[config.mk]
export PLATFORM = asap7
export DESIGN_NAME = b11_feeder_flat
export DESIGN_NICKNAME = d
export VERILOG_FILES = /design/src/rtl/b11_feeder_if.sv /design/src/rtl/b11_feeder.sv /design/src/flat_wrapper.sv
export SDC_FILE = /design/constraint.sdc
export NUM_CORES = 1
export LEC_CHECK = 0
export BUFFER_PORTS_ARGS = -buffer_cell BUFx3_ASAP7_75t_R
export CAP_MARGIN = 20
export CORE_MARGIN = 1.5
export CORE_UTILIZATION = 30
export CORNER = TC
export CTS_CLUSTER_DIAMETER = 5
export DETAILED_ROUTE_END_ITERATION = 8
export PLACE_DENSITY = 0.56
export SLEW_MARGIN = 30
export SYNTH_ARGS = -nofsm -noshare
export SYNTH_HDL_FRONTEND = slang
export SYNTH_SLANG_ARGS = --single-unit
[constraint.sdc]
# times in ps, capacitances in fF
create_clock -name clock -period 440 [get_ports clock]
set_input_delay 0 -clock clock [delete_from_list [all_inputs] [get_ports clock]]
set_output_delay 0 -clock clock [all_outputs]
set_load 1 [all_outputs]
[src/rtl/b11_feeder_if.sv]
// Bus bundle between the b11 feeder, its upstream word source, the scrambler
// core and the response consumer.
//   master : the feeder (drives in_ready, x_in, stbi, rsp_*, busy)
//   slave  : the environment (drives in_valid, in_data, x_out, rsp_ready)
// Optional macro FEEDER_SEQ_EN adds the 8-bit rsp_seq response tag.
interface b11_feeder_if;
    localparam int unsigned DATA_W = 6;
    localparam int unsigned SEQ_W  = 8;

    logic              in_valid;
    logic              in_ready;
    logic [DATA_W-1:0] in_data;
    logic [DATA_W-1:0] x_in;
    logic              stbi;
    logic [DATA_W-1:0] x_out;
    logic              rsp_valid;
    logic              rsp_ready;
    logic [DATA_W-1:0] rsp_data;
    logic              rsp_drop;
    logic              busy;
`ifdef FEEDER_SEQ_EN
    logic [SEQ_W-1:0]  rsp_seq;

    modport master (
        input  in_valid, in_data, x_out, rsp_ready,
        output in_ready, x_in, stbi, rsp_valid, rsp_data, rsp_drop, busy, rsp_seq
    );
    modport slave (
        output in_valid, in_data, x_out, rsp_ready,
        input  in_ready, x_in, stbi, rsp_valid, rsp_data, rsp_drop, busy, rsp_seq
    );
`else
    modport master (
        input  in_valid, in_data, x_out, rsp_ready,
        output in_ready, x_in, stbi, rsp_valid, rsp_data, rsp_drop, busy
    );
    modport slave (
        output in_valid, in_data, x_out, rsp_ready,
        input  in_ready, x_in, stbi, rsp_valid, rsp_data, rsp_drop, busy
    );
`endif
endinterface

[src/rtl/b11_feeder.sv]
// Upstream initiator for the 6-bit scrambler core. Accepts one word at a time
// from a valid/ready source, commits it to the core with a one-cycle low pulse
// on stbi, waits out the core latency, samples x_out and returns it as a
// valid/ready response. Words in the core's reject range (27..62) skip the
// long wait and are reported as drops with data 0.
// Ports:
//   clock, reset      : clock, synchronous active-high reset
//   bus (master)      : in_valid/in_ready/in_data upstream, x_in/stbi/x_out to
//                       the core, rsp_valid/rsp_ready/rsp_data/rsp_drop
//                       response, busy status
// Optional macro FEEDER_SEQ_EN: adds bus.rsp_seq, an 8-bit response counter.
// Parameter limits: STARTUP_CYC >= 2, 9 <= WAIT_CYC <= 63, DROP_CYC >= 2.
module b11_feeder #(
    parameter int unsigned STARTUP_CYC = 4,
    parameter int unsigned WAIT_CYC    = 12,
    parameter int unsigned DROP_CYC    = 2
) (
    input  logic         clock,
    input  logic         reset,
    b11_feeder_if.master bus
);
    localparam int unsigned DATA_W  = 6;
    localparam int unsigned DROP_LO = 27;
    localparam int unsigned DROP_HI = 62;
    localparam int unsigned MAX_AB  = (STARTUP_CYC > WAIT_CYC) ? STARTUP_CYC : WAIT_CYC;
    localparam int unsigned CNT_MAX = (MAX_AB > DROP_CYC) ? MAX_AB : DROP_CYC;
    localparam int unsigned CNT_W   = $clog2(CNT_MAX);

    typedef enum logic [2:0] {
        BOOT = 3'd0,
        IDLE = 3'd1,
        SEND = 3'd2,
        WAIT = 3'd3,
        RESP = 3'd4
    } state_e;

    state_e            state_q,     state_d;
    logic [CNT_W-1:0]  cnt_q,       cnt_d;
    logic              drop_q,      drop_d;
    logic [DATA_W-1:0] x_in_q,      x_in_d;
    logic              stbi_q,      stbi_d;
    logic              in_ready_q,  in_ready_d;
    logic              rsp_valid_q, rsp_valid_d;
    logic [DATA_W-1:0] rsp_data_q,  rsp_data_d;
    logic              rsp_drop_q,  rsp_drop_d;
    logic              busy_q,      busy_d;

    logic accept_c;
    logic sample_c;
    logic rsp_hs_c;
    logic in_drop_c;

    // Handshake and range-check qualifiers
    assign accept_c  = (state_q == IDLE) && in_ready_q && bus.in_valid;
    assign sample_c  = (state_q == WAIT) && (cnt_q == '0);
    assign rsp_hs_c  = (state_q == RESP) && rsp_valid_q && bus.rsp_ready;
    assign in_drop_c = (bus.in_data >= DATA_W'(DROP_LO)) && (bus.in_data <= DATA_W'(DROP_HI));

    // State register
    always_ff @(posedge clock) begin
        if (reset) begin
            state_q     <= BOOT;
            cnt_q       <= CNT_W'(STARTUP_CYC - 1);
            drop_q      <= 1'b0;
            x_in_q      <= '0;
            stbi_q      <= 1'b1;
            in_ready_q  <= 1'b0;
            rsp_valid_q <= 1'b0;
            rsp_data_q  <= '0;
            rsp_drop_q  <= 1'b0;
            busy_q      <= 1'b1;
        end else begin
            state_q     <= state_d;
            cnt_q       <= cnt_d;
            drop_q      <= drop_d;
            x_in_q      <= x_in_d;
            stbi_q      <= stbi_d;
            in_ready_q  <= in_ready_d;
            rsp_valid_q <= rsp_valid_d;
            rsp_data_q  <= rsp_data_d;
            rsp_drop_q  <= rsp_drop_d;
            busy_q      <= busy_d;
        end
    end

    // Next-state and counter
    always_comb begin
        state_d = state_q;
        cnt_d   = cnt_q;
        drop_d  = drop_q;
        case (state_q)
            BOOT: begin
                if (cnt_q == '0) state_d = IDLE;
                else             cnt_d   = cnt_q - CNT_W'(1);
            end
            IDLE: begin
                if (accept_c) begin
                    drop_d  = in_drop_c;
                    state_d = SEND;
                end
            end
            SEND: begin
                cnt_d   = drop_q ? CNT_W'(DROP_CYC - 1) : CNT_W'(WAIT_CYC - 1);
                state_d = WAIT;
            end
            WAIT: begin
                if (sample_c) state_d = RESP;
                else          cnt_d   = cnt_q - CNT_W'(1);
            end
            RESP: begin
                if (rsp_hs_c) state_d = IDLE;
            end
            default: state_d = BOOT;
        endcase
    end

    // Registered outputs, computed for the state being entered
    always_comb begin
        x_in_d      = x_in_q;
        rsp_valid_d = rsp_valid_q;
        rsp_data_d  = rsp_data_q;
        rsp_drop_d  = rsp_drop_q;
        stbi_d      = (state_d != SEND);
        in_ready_d  = (state_d == IDLE);
        busy_d      = (state_d != IDLE);
        // x_in only moves on acceptance, so the core always re-latches a stable word
        if (accept_c) x_in_d = bus.in_data;
        if (sample_c) begin
            rsp_valid_d = 1'b1;
            rsp_data_d  = drop_q ? '0 : bus.x_out;
            rsp_drop_d  = drop_q;
        end
        if (rsp_hs_c) rsp_valid_d = 1'b0;
    end

    assign bus.x_in      = x_in_q;
    assign bus.stbi      = stbi_q;
    assign bus.in_ready  = in_ready_q;
    assign bus.rsp_valid = rsp_valid_q;
    assign bus.rsp_data  = rsp_data_q;
    assign bus.rsp_drop  = rsp_drop_q;
    assign bus.busy      = busy_q;

`ifdef FEEDER_SEQ_EN
    localparam int unsigned SEQ_W = 8;

    logic [SEQ_W-1:0] seq_q, seq_d;

    // Response tag: advances once per completed response, drops included
    always_comb begin
        seq_d = seq_q;
        if (rsp_hs_c) seq_d = seq_q + SEQ_W'(1);
    end

    always_ff @(posedge clock) begin
        if (reset) seq_q <= '0;
        else       seq_q <= seq_d;
    end

    assign bus.rsp_seq = seq_q;
`endif

endmodule
[src/flat_wrapper.sv]
// flat-port wrapper written by rule: the top's interface ports become plain ports
module b11_feeder_flat 
#(
    parameter int unsigned STARTUP_CYC = 4,
    parameter int unsigned WAIT_CYC    = 12,
    parameter int unsigned DROP_CYC    = 2
)
  (clock, reset, bus_in_valid, bus_in_data, bus_x_out, bus_rsp_ready, bus_in_ready, bus_x_in, bus_stbi, bus_rsp_valid, bus_rsp_data, bus_rsp_drop, bus_busy);
  b11_feeder_if bus_i ();
  input  logic clock;
  input  logic reset;
  input wire logic [$bits(bus_i.in_valid)-1:0] bus_in_valid;
  input wire logic [$bits(bus_i.in_data)-1:0] bus_in_data;
  input wire logic [$bits(bus_i.x_out)-1:0] bus_x_out;
  input wire logic [$bits(bus_i.rsp_ready)-1:0] bus_rsp_ready;
  output wire logic [$bits(bus_i.in_ready)-1:0] bus_in_ready;
  output wire logic [$bits(bus_i.x_in)-1:0] bus_x_in;
  output wire logic [$bits(bus_i.stbi)-1:0] bus_stbi;
  output wire logic [$bits(bus_i.rsp_valid)-1:0] bus_rsp_valid;
  output wire logic [$bits(bus_i.rsp_data)-1:0] bus_rsp_data;
  output wire logic [$bits(bus_i.rsp_drop)-1:0] bus_rsp_drop;
  output wire logic [$bits(bus_i.busy)-1:0] bus_busy;
  assign bus_i.in_valid = bus_in_valid;
  assign bus_i.in_data = bus_in_data;
  assign bus_i.x_out = bus_x_out;
  assign bus_i.rsp_ready = bus_rsp_ready;
  assign bus_in_ready = bus_i.in_ready;
  assign bus_x_in = bus_i.x_in;
  assign bus_stbi = bus_i.stbi;
  assign bus_rsp_valid = bus_i.rsp_valid;
  assign bus_rsp_data = bus_i.rsp_data;
  assign bus_rsp_drop = bus_i.rsp_drop;
  assign bus_busy = bus_i.busy;
  b11_feeder #(.STARTUP_CYC(STARTUP_CYC), .WAIT_CYC(WAIT_CYC), .DROP_CYC(DROP_CYC)) u_core (.clock(clock), .reset(reset), .bus(bus_i));
endmodule
==> impl_metrics.toml, run 1 <==
[timing]
fin_crit_ps = 289
final_max_slew_viol_count = 0
setup_viol = 0
finalClockSkew_ps = 5.40
fin_crit_sh_pct = 65.8
fmax_ghz = 3.45
fin_tns_setup_ps = 0
hold_violations = 0
rsz0062_at_grt = "false"
relSlewSlack_pct = 55.1
worst_pin_slew_ps = 144

[layout]
fillers = 283
area_delta_synth_final_pct = 34.5
drive_gt1_share_pct = 49.5
post-route-cell-area_um2 = 24.1
final_util_pct = 41.5
diodes = 0
fin_cells = 256
fin_nets = 217

[setup_path]
cp.required_ps = 487
critical_path.cell_chain = "NAND2x1, OR4x1, OR3x1, AOI21x1, BUFx2"
crit_path_start_kind = "register"
critPathSlowestCell = "DFFHQNx1"
critPathMaxFanout = 16
slowest_delay_ps = 89
crit_arrival_ps = 336
critPathCaptureType = "register"
setup.worst_path.class = "reg2reg"

[place]
dpl.hpwl_um = 263
dp_cells = 222
placed_area_um2 = 21.5
place.gp.congestion = 0.512
port_buffers = 32

[synthesis]
yosysMostFrequentCell = "INVx1"
synth_fa_ha_area_share_pct = 1.55
synth_comb_area_leader = "simple AND/OR/NAND/NOR gates"
synth_cell_types = 31
netlist_instances = 142
synth_top_area_share_pct = 40.7
synth-simple-area-share_pct = 24.1
synth_xor_area_share_pct = 0.896
ys.flop_type = "DFFHQNx1"
mappedNetlistArea_um2 = 17.9
ys_top_cells_by_area = "DFFHQNx1 (41%), INVx1 (6.8%), OA21x2 (5.7%)"
ys_warn_count = 1
ys_seq_elements = 25
avgSynthCellArea_um2 = 0.126
synth_top_area_cell = "DFFHQNx1"
ys_seq_area_share_pct = 40.7
synth-compound-area-share_pct = 21.4
synth-async-reset-ratio_pct = 0
synth_common_cells = "INVx1 (28), DFFHQNx1 (25), NAND2x1 (11), OA21x2 (10), NOR2x1 (9)"
syn_nets = 158

[pwr]
vdd_ir_drop_max_mv = 1.28
power_frac_seq_pct = 53.7
switchingPower_uw = 46.3
combPwrFrac_pct = 25.7
sw_frac_of_total_pct = 30.3
p_per_area_nw_per_um2 = 6360
p_leak_uw = 0.0238
p_int_uw = 107
clock_power_share_pct = 20.7

[clock_tree]
htreeDepth = 1
clk_latency_ps = 52
cts_tree = "done"
postCtsSetupBuffers = 0
hold_buffers = 30
path_clk_slew_ps = 48
clockBufferDepth = 2
cts.sinks = 25
cts-root-buf = "BUFx2"
cts_buffers = 3
cts_resized = 0

[route]
ant_nets = 0
drcViolationCount = 0
wl_um = 375
drtPass1Iterations = 3
wl_per_cell_um = 1.46
avgViaCountPerCell = 5.41
vias = 1384
first_iter_violations = 7

[flow_run]
cap_viol_max_count = 0

[floorplan]
start_util_pct = 30.9
die_h_um = 10.7
die_w_um = 10.7
rows = 28
core_area_um2 = 58.0
dieArea_um2 = 115
io_pins = 33

[global_routing]
grt_use_total_pct = 4.13
first_global_vias = 1404
grt_start_max_net_pins = 22
grt_pass1_wl_um = 613
grt_remaining_overflow = 0

[min_path]
hold_class = "in2reg"

[run_status]
status = "complete, no violations"
## cell usage in the layout, fill, tap and decap left out
cell type / instances
BUFx2: 33
BUFx3: 32
INVx1: 28
DFFHQNx1: 25
NAND2x1: 11
OA21x2: 10
NOR2x1: 9
OA211x2: 8
AND3x1: 7
AOI21x1: 5
AO21x1: 3
OR4x2: 3
AND5x1: 3
AND4x2: 2
OR3x1: 2
AND4x1: 2
OA22x2: 2
OR2x2: 2
OAI21x1: 2
MAJx3: 1
NOR3x1: 1
XOR2x2: 1
OR4x1: 1
AOI211x1: 1
AND2x2: 1
MAJx2: 1
OR2x4: 1
AO32x1: 1
OA31x2: 1
INVx6: 1
## cell families (layout without fill, tap and decap cells)
family,Yosys count,after routing
AOI/OAI and AO/OA,33,33
buffers and inverters,36,94
xor gates and xnor gates,1,1
DFF,25,25
adders and majority gates,2,2
and+or+nand+nor,45,45
## power groups by stage
stage,Combinational [uW],Clock [uW],Sequential (uW)
6_report,39.2,31.6,82.1
5_1_grt,41.4,34.0,82.7
4_1_cts,39.2,32.5,82.1
3_5_place_dp,34.7,0,85.3
3_3_place_gp,34.6,0,85.2
2_1_floorplan,29.7,0,83.2
## worst paths after layout
path | slack [ps] | end | start | depth (start not counted)
max reg2reg | 151 | u_core.drop_q | u_core.state_q[1] | 5
min | 3 | u_core.state_q[2] | bus_rsp_ready | 5
max | 151 | u_core.drop_q | u_core.state_q[1] | 5
min reg2reg | 57 | u_core.bus.rsp_valid | u_core.bus.rsp_valid | 1
## worst max-delay path, delay by kind of cell (launching register included)
family	cells	cell delay, ps
AND/OR/NAND/NOR	3	159
flip-flops	1	89
buffers and inverters	1	19
AO/OA/AOI/OAI	1	13
## per-stage QoR
stage                     hold slack [ps]  power, uW  worst slack [ps]
after floorplan                      18.9        113               189
after global placement               21.1        120               170
after detailed placement             20.8        120               164
after CTS                            1.27        154               153
after global routing                 2.33        158               140
final                                2.77        153               151
## per-layer routing
layer / up-vias / track usage [%] / routed length (um)
M6: 0 / 0 / 0
M1: 589 / - / -
M7: - / 0 / 0
M5: 0 / 1.71 / 17
M3: 70 / 8.64 / 186
M2: 705 / 7.96 / 138
M4: 20 / 1.79 / 31
## sequential cells by signal, summed over array words and instances (netlist names)
signal and flops:
u_core.bus.rsp_data 6, u_core.bus.x_in 6, u_core.cnt_q 4, u_core.state_q 3, u_core.bus.busy 1, u_core.bus.in_ready 1
u_core.bus.rsp_drop 1, u_core.bus.rsp_valid 1, u_core.bus.stbi 1, u_core.drop_q 1
## cell type report
cell class,instances,area (um2),area share (%)
clock buffers,3,0.219,0.909
clock inverters,1,0.117,0.485
inverters,28,1.22,5.09
multi-input cells,81,8.59,35.7
flip-flops and latches,25,7.29,30.3
well taps,56,1.63,6.79
repair buffers,62,4.99,20.7
Power figures use the tool's default switching activity.
==> run 2: changes to the inputs <==
PLACE_DENSITY = 0.58   (was 0.56)
clock period = 250 ps   (was 440 ps; I/O delays follow)
==> run 2 against run 1 <==
  * Wire length is 0.27% lower
  * Cell area rose by 3.9%
  * Flip-flop and latch count unchanged
  * Setup slack got worse by 140 ps
  * Power up 89%
  * Sequential power increased by 68%
  * Cell count up 3.5%
  * Via count rose by 2.7%
  * Worst hold slack improved by 1.9 ps
  * Critical path type unchanged
  * Largest cell class unchanged
  * Largest power group unchanged
  * Highest routed layer unchanged
==> impl_metrics.toml, run 2 (synthesis results as in run 1) <==
[route]
avgViaCountPerCell = 5.37
drcViolationCount = 0
vias = 1422
wl_per_cell_um = 1.41
ant_nets = 0
drtPass1Iterations = 3
wl_um = 374
first_iter_violations = 23

[run_status]
status = "complete, no violations"

[timing]
worst_pin_slew_ps = 141
hold_violations = 0
fin_crit_sh_pct = 95.6
finalClockSkew_ps = 4.39
whs_ps = 4.69
setup_viol = 0
final_max_slew_viol_count = 0
relSlewSlack_pct = 56.0
fin_crit_ps = 239
rsz0062_at_grt = "false"
fmax_ghz = 4.19

[floorplan]
start_util_pct = 30.9
dieArea_um2 = 115
die_w_um = 10.7
rows = 28
io_pins = 33
die_h_um = 10.7
core_area_um2 = 58.0

[setup_path]
crit_arrival_ps = 283
setup.worst_path.class = "reg2reg"
critPathCaptureType = "register"
critPathMaxFanout = 16
cp.required_ps = 294
crit_path_start_kind = "register"
reg2reg_slack_ps = 11

[layout]
final_cell_mix = "BUFx3 (40), BUFx2 (33), INVx1 (28)"
post-route-cell-area_um2 = 25.0
drive_gt1_share_pct = 51.7
diodes = 0
fillers = 284
final_common_cell = "BUFx3"
fin_nets = 226
area_delta_synth_final_pct = 39.7

[place]
port_buffers = 32
dpl.hpwl_um = 278
place.gp.congestion = 0.488
placed_area_um2 = 22.4

[global_routing]
first_global_vias = 1474
grt_start_max_net_pins = 22
grt_use_total_pct = 4.23
grt_pass1_wl_um = 620
grt_remaining_overflow = 0

[clock_tree]
cts_tree = "done"
cts_buffers = 3
postCtsSetupBuffers = 0
path_clk_slew_ps = 43
clk_latency_ps = 50
cts.sinks = 25
htreeDepth = 1
cts-root-buf = "BUFx2"
clockBufferDepth = 2

[min_path]
hold_class = "in2reg"

[pwr]
vdd_ir_drop_max_mv = 2.74
p_leak_uw = 0.0258
p_per_area_nw_per_um2 = 11600
finalPower_uw = 290

[flow_run]
cap_viol_max_count = 0
## run 2: report_power, final
group	internal [uW]	total, uW	switching, uW
logic	47.2	86.4	39.1
clock network	29.2	65.2	35.9
registers	133	138	4.91
## run 2: timing repair
item                                   4_1_cts  5_1_grt
setup endpoints to repair                    0        0
endpoints found under the hold margin       21        0
hold buffers                                30        0
gates resized for setup                      0        0
## run 2: metrics by stage
step / setup slack [ps] / TNS [ps] / utilization [%] / cells
after detailed placement: 12.7 / 0 / 38.6 / 231
after CTS: 11.7 / 0 / 43.1 / 265
after global routing: 6.03 / 0 / 43.1 / 265
after global placement: 17.0 / 0 / 38.6 / 231
after floorplan: -1.03 / -2.06 / - / 142
final: 11.1 / 0 / 43.1 / 265
## run 2: area by class of cell
class                   instances  area (um2)  share of cell area (%)
well taps                      56        1.63                    6.53
repair buffers                 71        5.83                    23.3
clock buffers                   4       0.423                    1.69
inverters                      28        1.22                    4.90
flip-flops and latches         25        7.29                    29.2
multi-input cells              81        8.59                    34.4
## run 2: layer usage
metal  vias to the layer above  wire (um)  track usage (%)
M7                           -          0                0
M6                           0          0                0
M5                           0         17             1.71
M4                          21         32             2.01
M3                          58        180             8.42
M2                         736        144             8.52
M1                         607          -                -
## run 2: worst max-delay path, cell delays in order (launching register included)
cell and delay, ps:
DFFHQNx1 69, NAND2x1 18, OR4x1 40, BUFx3 33, OR3x1 37, AOI21x1 13
BUFx2 20
## run 2: final timing paths
check	start	endpoint	cells past startpoint
hold reg to reg	u_core.bus.rsp_valid	u_core.bus.rsp_valid	1
hold / removal	bus_rsp_ready	u_core.state_q[2]	5
setup / recovery	u_core.state_q[2]	u_core.drop_q	6
setup reg to reg	u_core.state_q[2]	u_core.drop_q	6
==> run 3: changes to the inputs <==
PLACE_DENSITY = default   (was 0.58)
PLACE_DENSITY_LB_ADDON = 0.08   (was default)
==> run 3 against run 2 <==
  * Via count grew 2.4%
  * First-iteration DRC count shrank 30%
  * Combinational power shrank 0.6%
  * Register-to-register slack lost 3 ps
  * Critical path depth shrank 2
  * Setup slack lost 2.7 ps
  * Sequential power is essentially flat
==> impl_metrics.toml, run 3 (synthesis results as in run 1) <==
[place]
port_buffers = 32
placed_area_um2 = 22.3
place.gp.congestion = 0.526
place_ws_ps = 1.64
dpl.hpwl_um = 273

[layout]
final_common_cell = "BUFx3"
final_cell_mix = "BUFx3 (40), BUFx2 (38), INVx1 (28)"
final_util_pct = 43.6
fin_nets = 231
drive_gt1_share_pct = 52.8
post-route-cell-area_um2 = 25.3
area_delta_synth_final_pct = 41.2
diodes = 0

[route]
wl_um = 380
m4_length_um = 33
drtPass1Iterations = 2
dr_wl_m3_um = 173
ant_nets = 0
wl_m2_um = 162
first_iter_violations = 16
drcViolationCount = 0
wl_per_cell_um = 1.41
avgViaCountPerCell = 5.39
vias = 1456

[setup_path]
slowest_delay_ps = 66
cp_common_cell = "AND4x2"
critPathSlowestCell = "DFFHQNx1"
cp_top_family = "simple AND/OR/NAND/NOR gates"
reg2reg_slack_ps = 8
critical_path.cell_chain = "AND4x2, AND4x2, OR2x4, OA211x2"
critPathMaxFanout = 14
cp.required_ps = 293
crit_path_start_kind = "register"
r2r_start = "u_core.cnt_q[2]"
crit_arrival_ps = 285
critPathCaptureType = "register"
reg2reg_to = "u_core.bus.rsp_drop"
crit_buf_inv = 0
reg2reg_depth = 4
setup.worst_path.class = "reg2reg"

[timing]
setup_viol = 0
fin_crit_sh_pct = 96.6
setup_slack_ps = 8.40
worst_pin_slew_ps = 143
rsz0062_at_grt = "false"
fmax_ghz = 4.14
relSlewSlack_pct = 55.2
final_max_slew_viol_count = 0
hold_violations = 0
fin_crit_ps = 242
finalClockSkew_ps = 6.00

[min_path]
whs_path_depth = 4
hold_class = "in2reg"
holdPathEnd = "u_core.bus.x_in[2]"
hp-start = "bus_in_data[2]"

[floorplan]
die_h_um = 10.7
rows = 28
start_util_pct = 30.9
core_area_um2 = 58.0
io_pins = 33
die_w_um = 10.7
dieArea_um2 = 115

[pwr]
finalPower_uw = 282
p_per_area_nw_per_um2 = 11200
vdd_ir_drop_max_mv = 2.18
p_leak_uw = 0.0260

[clock_tree]
cts_buffers = 3
htreeDepth = 1
path_clk_slew_ps = 52
clk_latency_ps = 54
cts_tree = "done"
cts_resized = 0
cts-root-buf = "BUFx2"
clockBufferDepth = 2
cts.sinks = 25

[global_routing]
grt_remaining_overflow = 0
grt_use_total_pct = 4.22
grt_pass1_wl_um = 614
grt_start_max_net_pins = 22
first_global_vias = 1405

[run_status]
status = "complete, no violations"

[flow_run]
cap_viol_max_count = 0
## run 3: cell count changes in the layout (fill, tap and decap cells not counted), sizes merged
cell / change
BUF: +4
INV: +1
## run 3: timing repair
item | 4_1_cts | 5_1_grt
setup buffers | 1 | 0
hold buffers | 32 | 3
endpoints found under the hold margin | 21 | 3
setup endpoints to repair | 1 | 0
## run 3: per-layer routing
| metal | vias to the layer above | track usage [%] | part of all wire [%] |
|---|---|---|---|
| M1 | 617 | - | - |
| M2 | 760 | 8.95 | 43 |
| M3 | 61 | 8.07 | 46 |
| M4 | 18 | 2.04 | 8.7 |
| M5 | 0 | 1.60 | 2.9 |
| M6 | 0 | 0 | 0 |
| M7 | - | 0 | 0 |
## run 3: layout make-up
class	count	area [um2]
Tap cell	56	1.63
Sequential cell	25	7.29
Multi-Input combinational cell	81	8.59
Fill cell	309	32.7
Inverter	28	1.22
Clock buffer	3	0.219
Clock inverter	1	0.117
Timing Repair Buffer	76	6.20
## run 3: worst max path at each step
stage / startpoint / to / slack [ps] / cells past startpoint
2_1_floorplan: u_core.cnt_q[0] / u_core.bus.rsp_data[1] / -1 / 5
3_3_place_gp: u_core.cnt_q[1] / u_core.bus.rsp_drop / 3 / 4
3_5_place_dp: u_core.cnt_q[1] / u_core.bus.rsp_drop / 2 / 4
4_1_cts: u_core.cnt_q[2] / u_core.bus.rsp_drop / 8 / 4
5_1_grt: u_core.cnt_q[2] / u_core.bus.rsp_drop / 2 / 4
6_report: u_core.cnt_q[2] / u_core.bus.rsp_drop / 8 / 4
## run 3: worst register-to-register path, stage by stage (launching register included)
cell	delay (ps)
DFFHQNx1	66
AND4x2	39
AND4x2	61
OR2x4	40
OA211x2	26
## run 3: power breakdown
part	switching, uW	internal [uW]
combinational	38.6	47.3
sequential	4.76	133
clock	42.7	15.5
## run 3: stage by stage
stage | setup TNS [ps] | instances | hold WS [ps]
5_1_grt | 0 | 270 | 0.910
3_5_place_dp | 0 | 230 | 22.2
6_report | 0 | 270 | 4.16
4_1_cts | 0 | 267 | 0.904
3_3_place_gp | 0 | 230 | 21.6
2_1_floorplan | -2.06 | 142 | 18.9
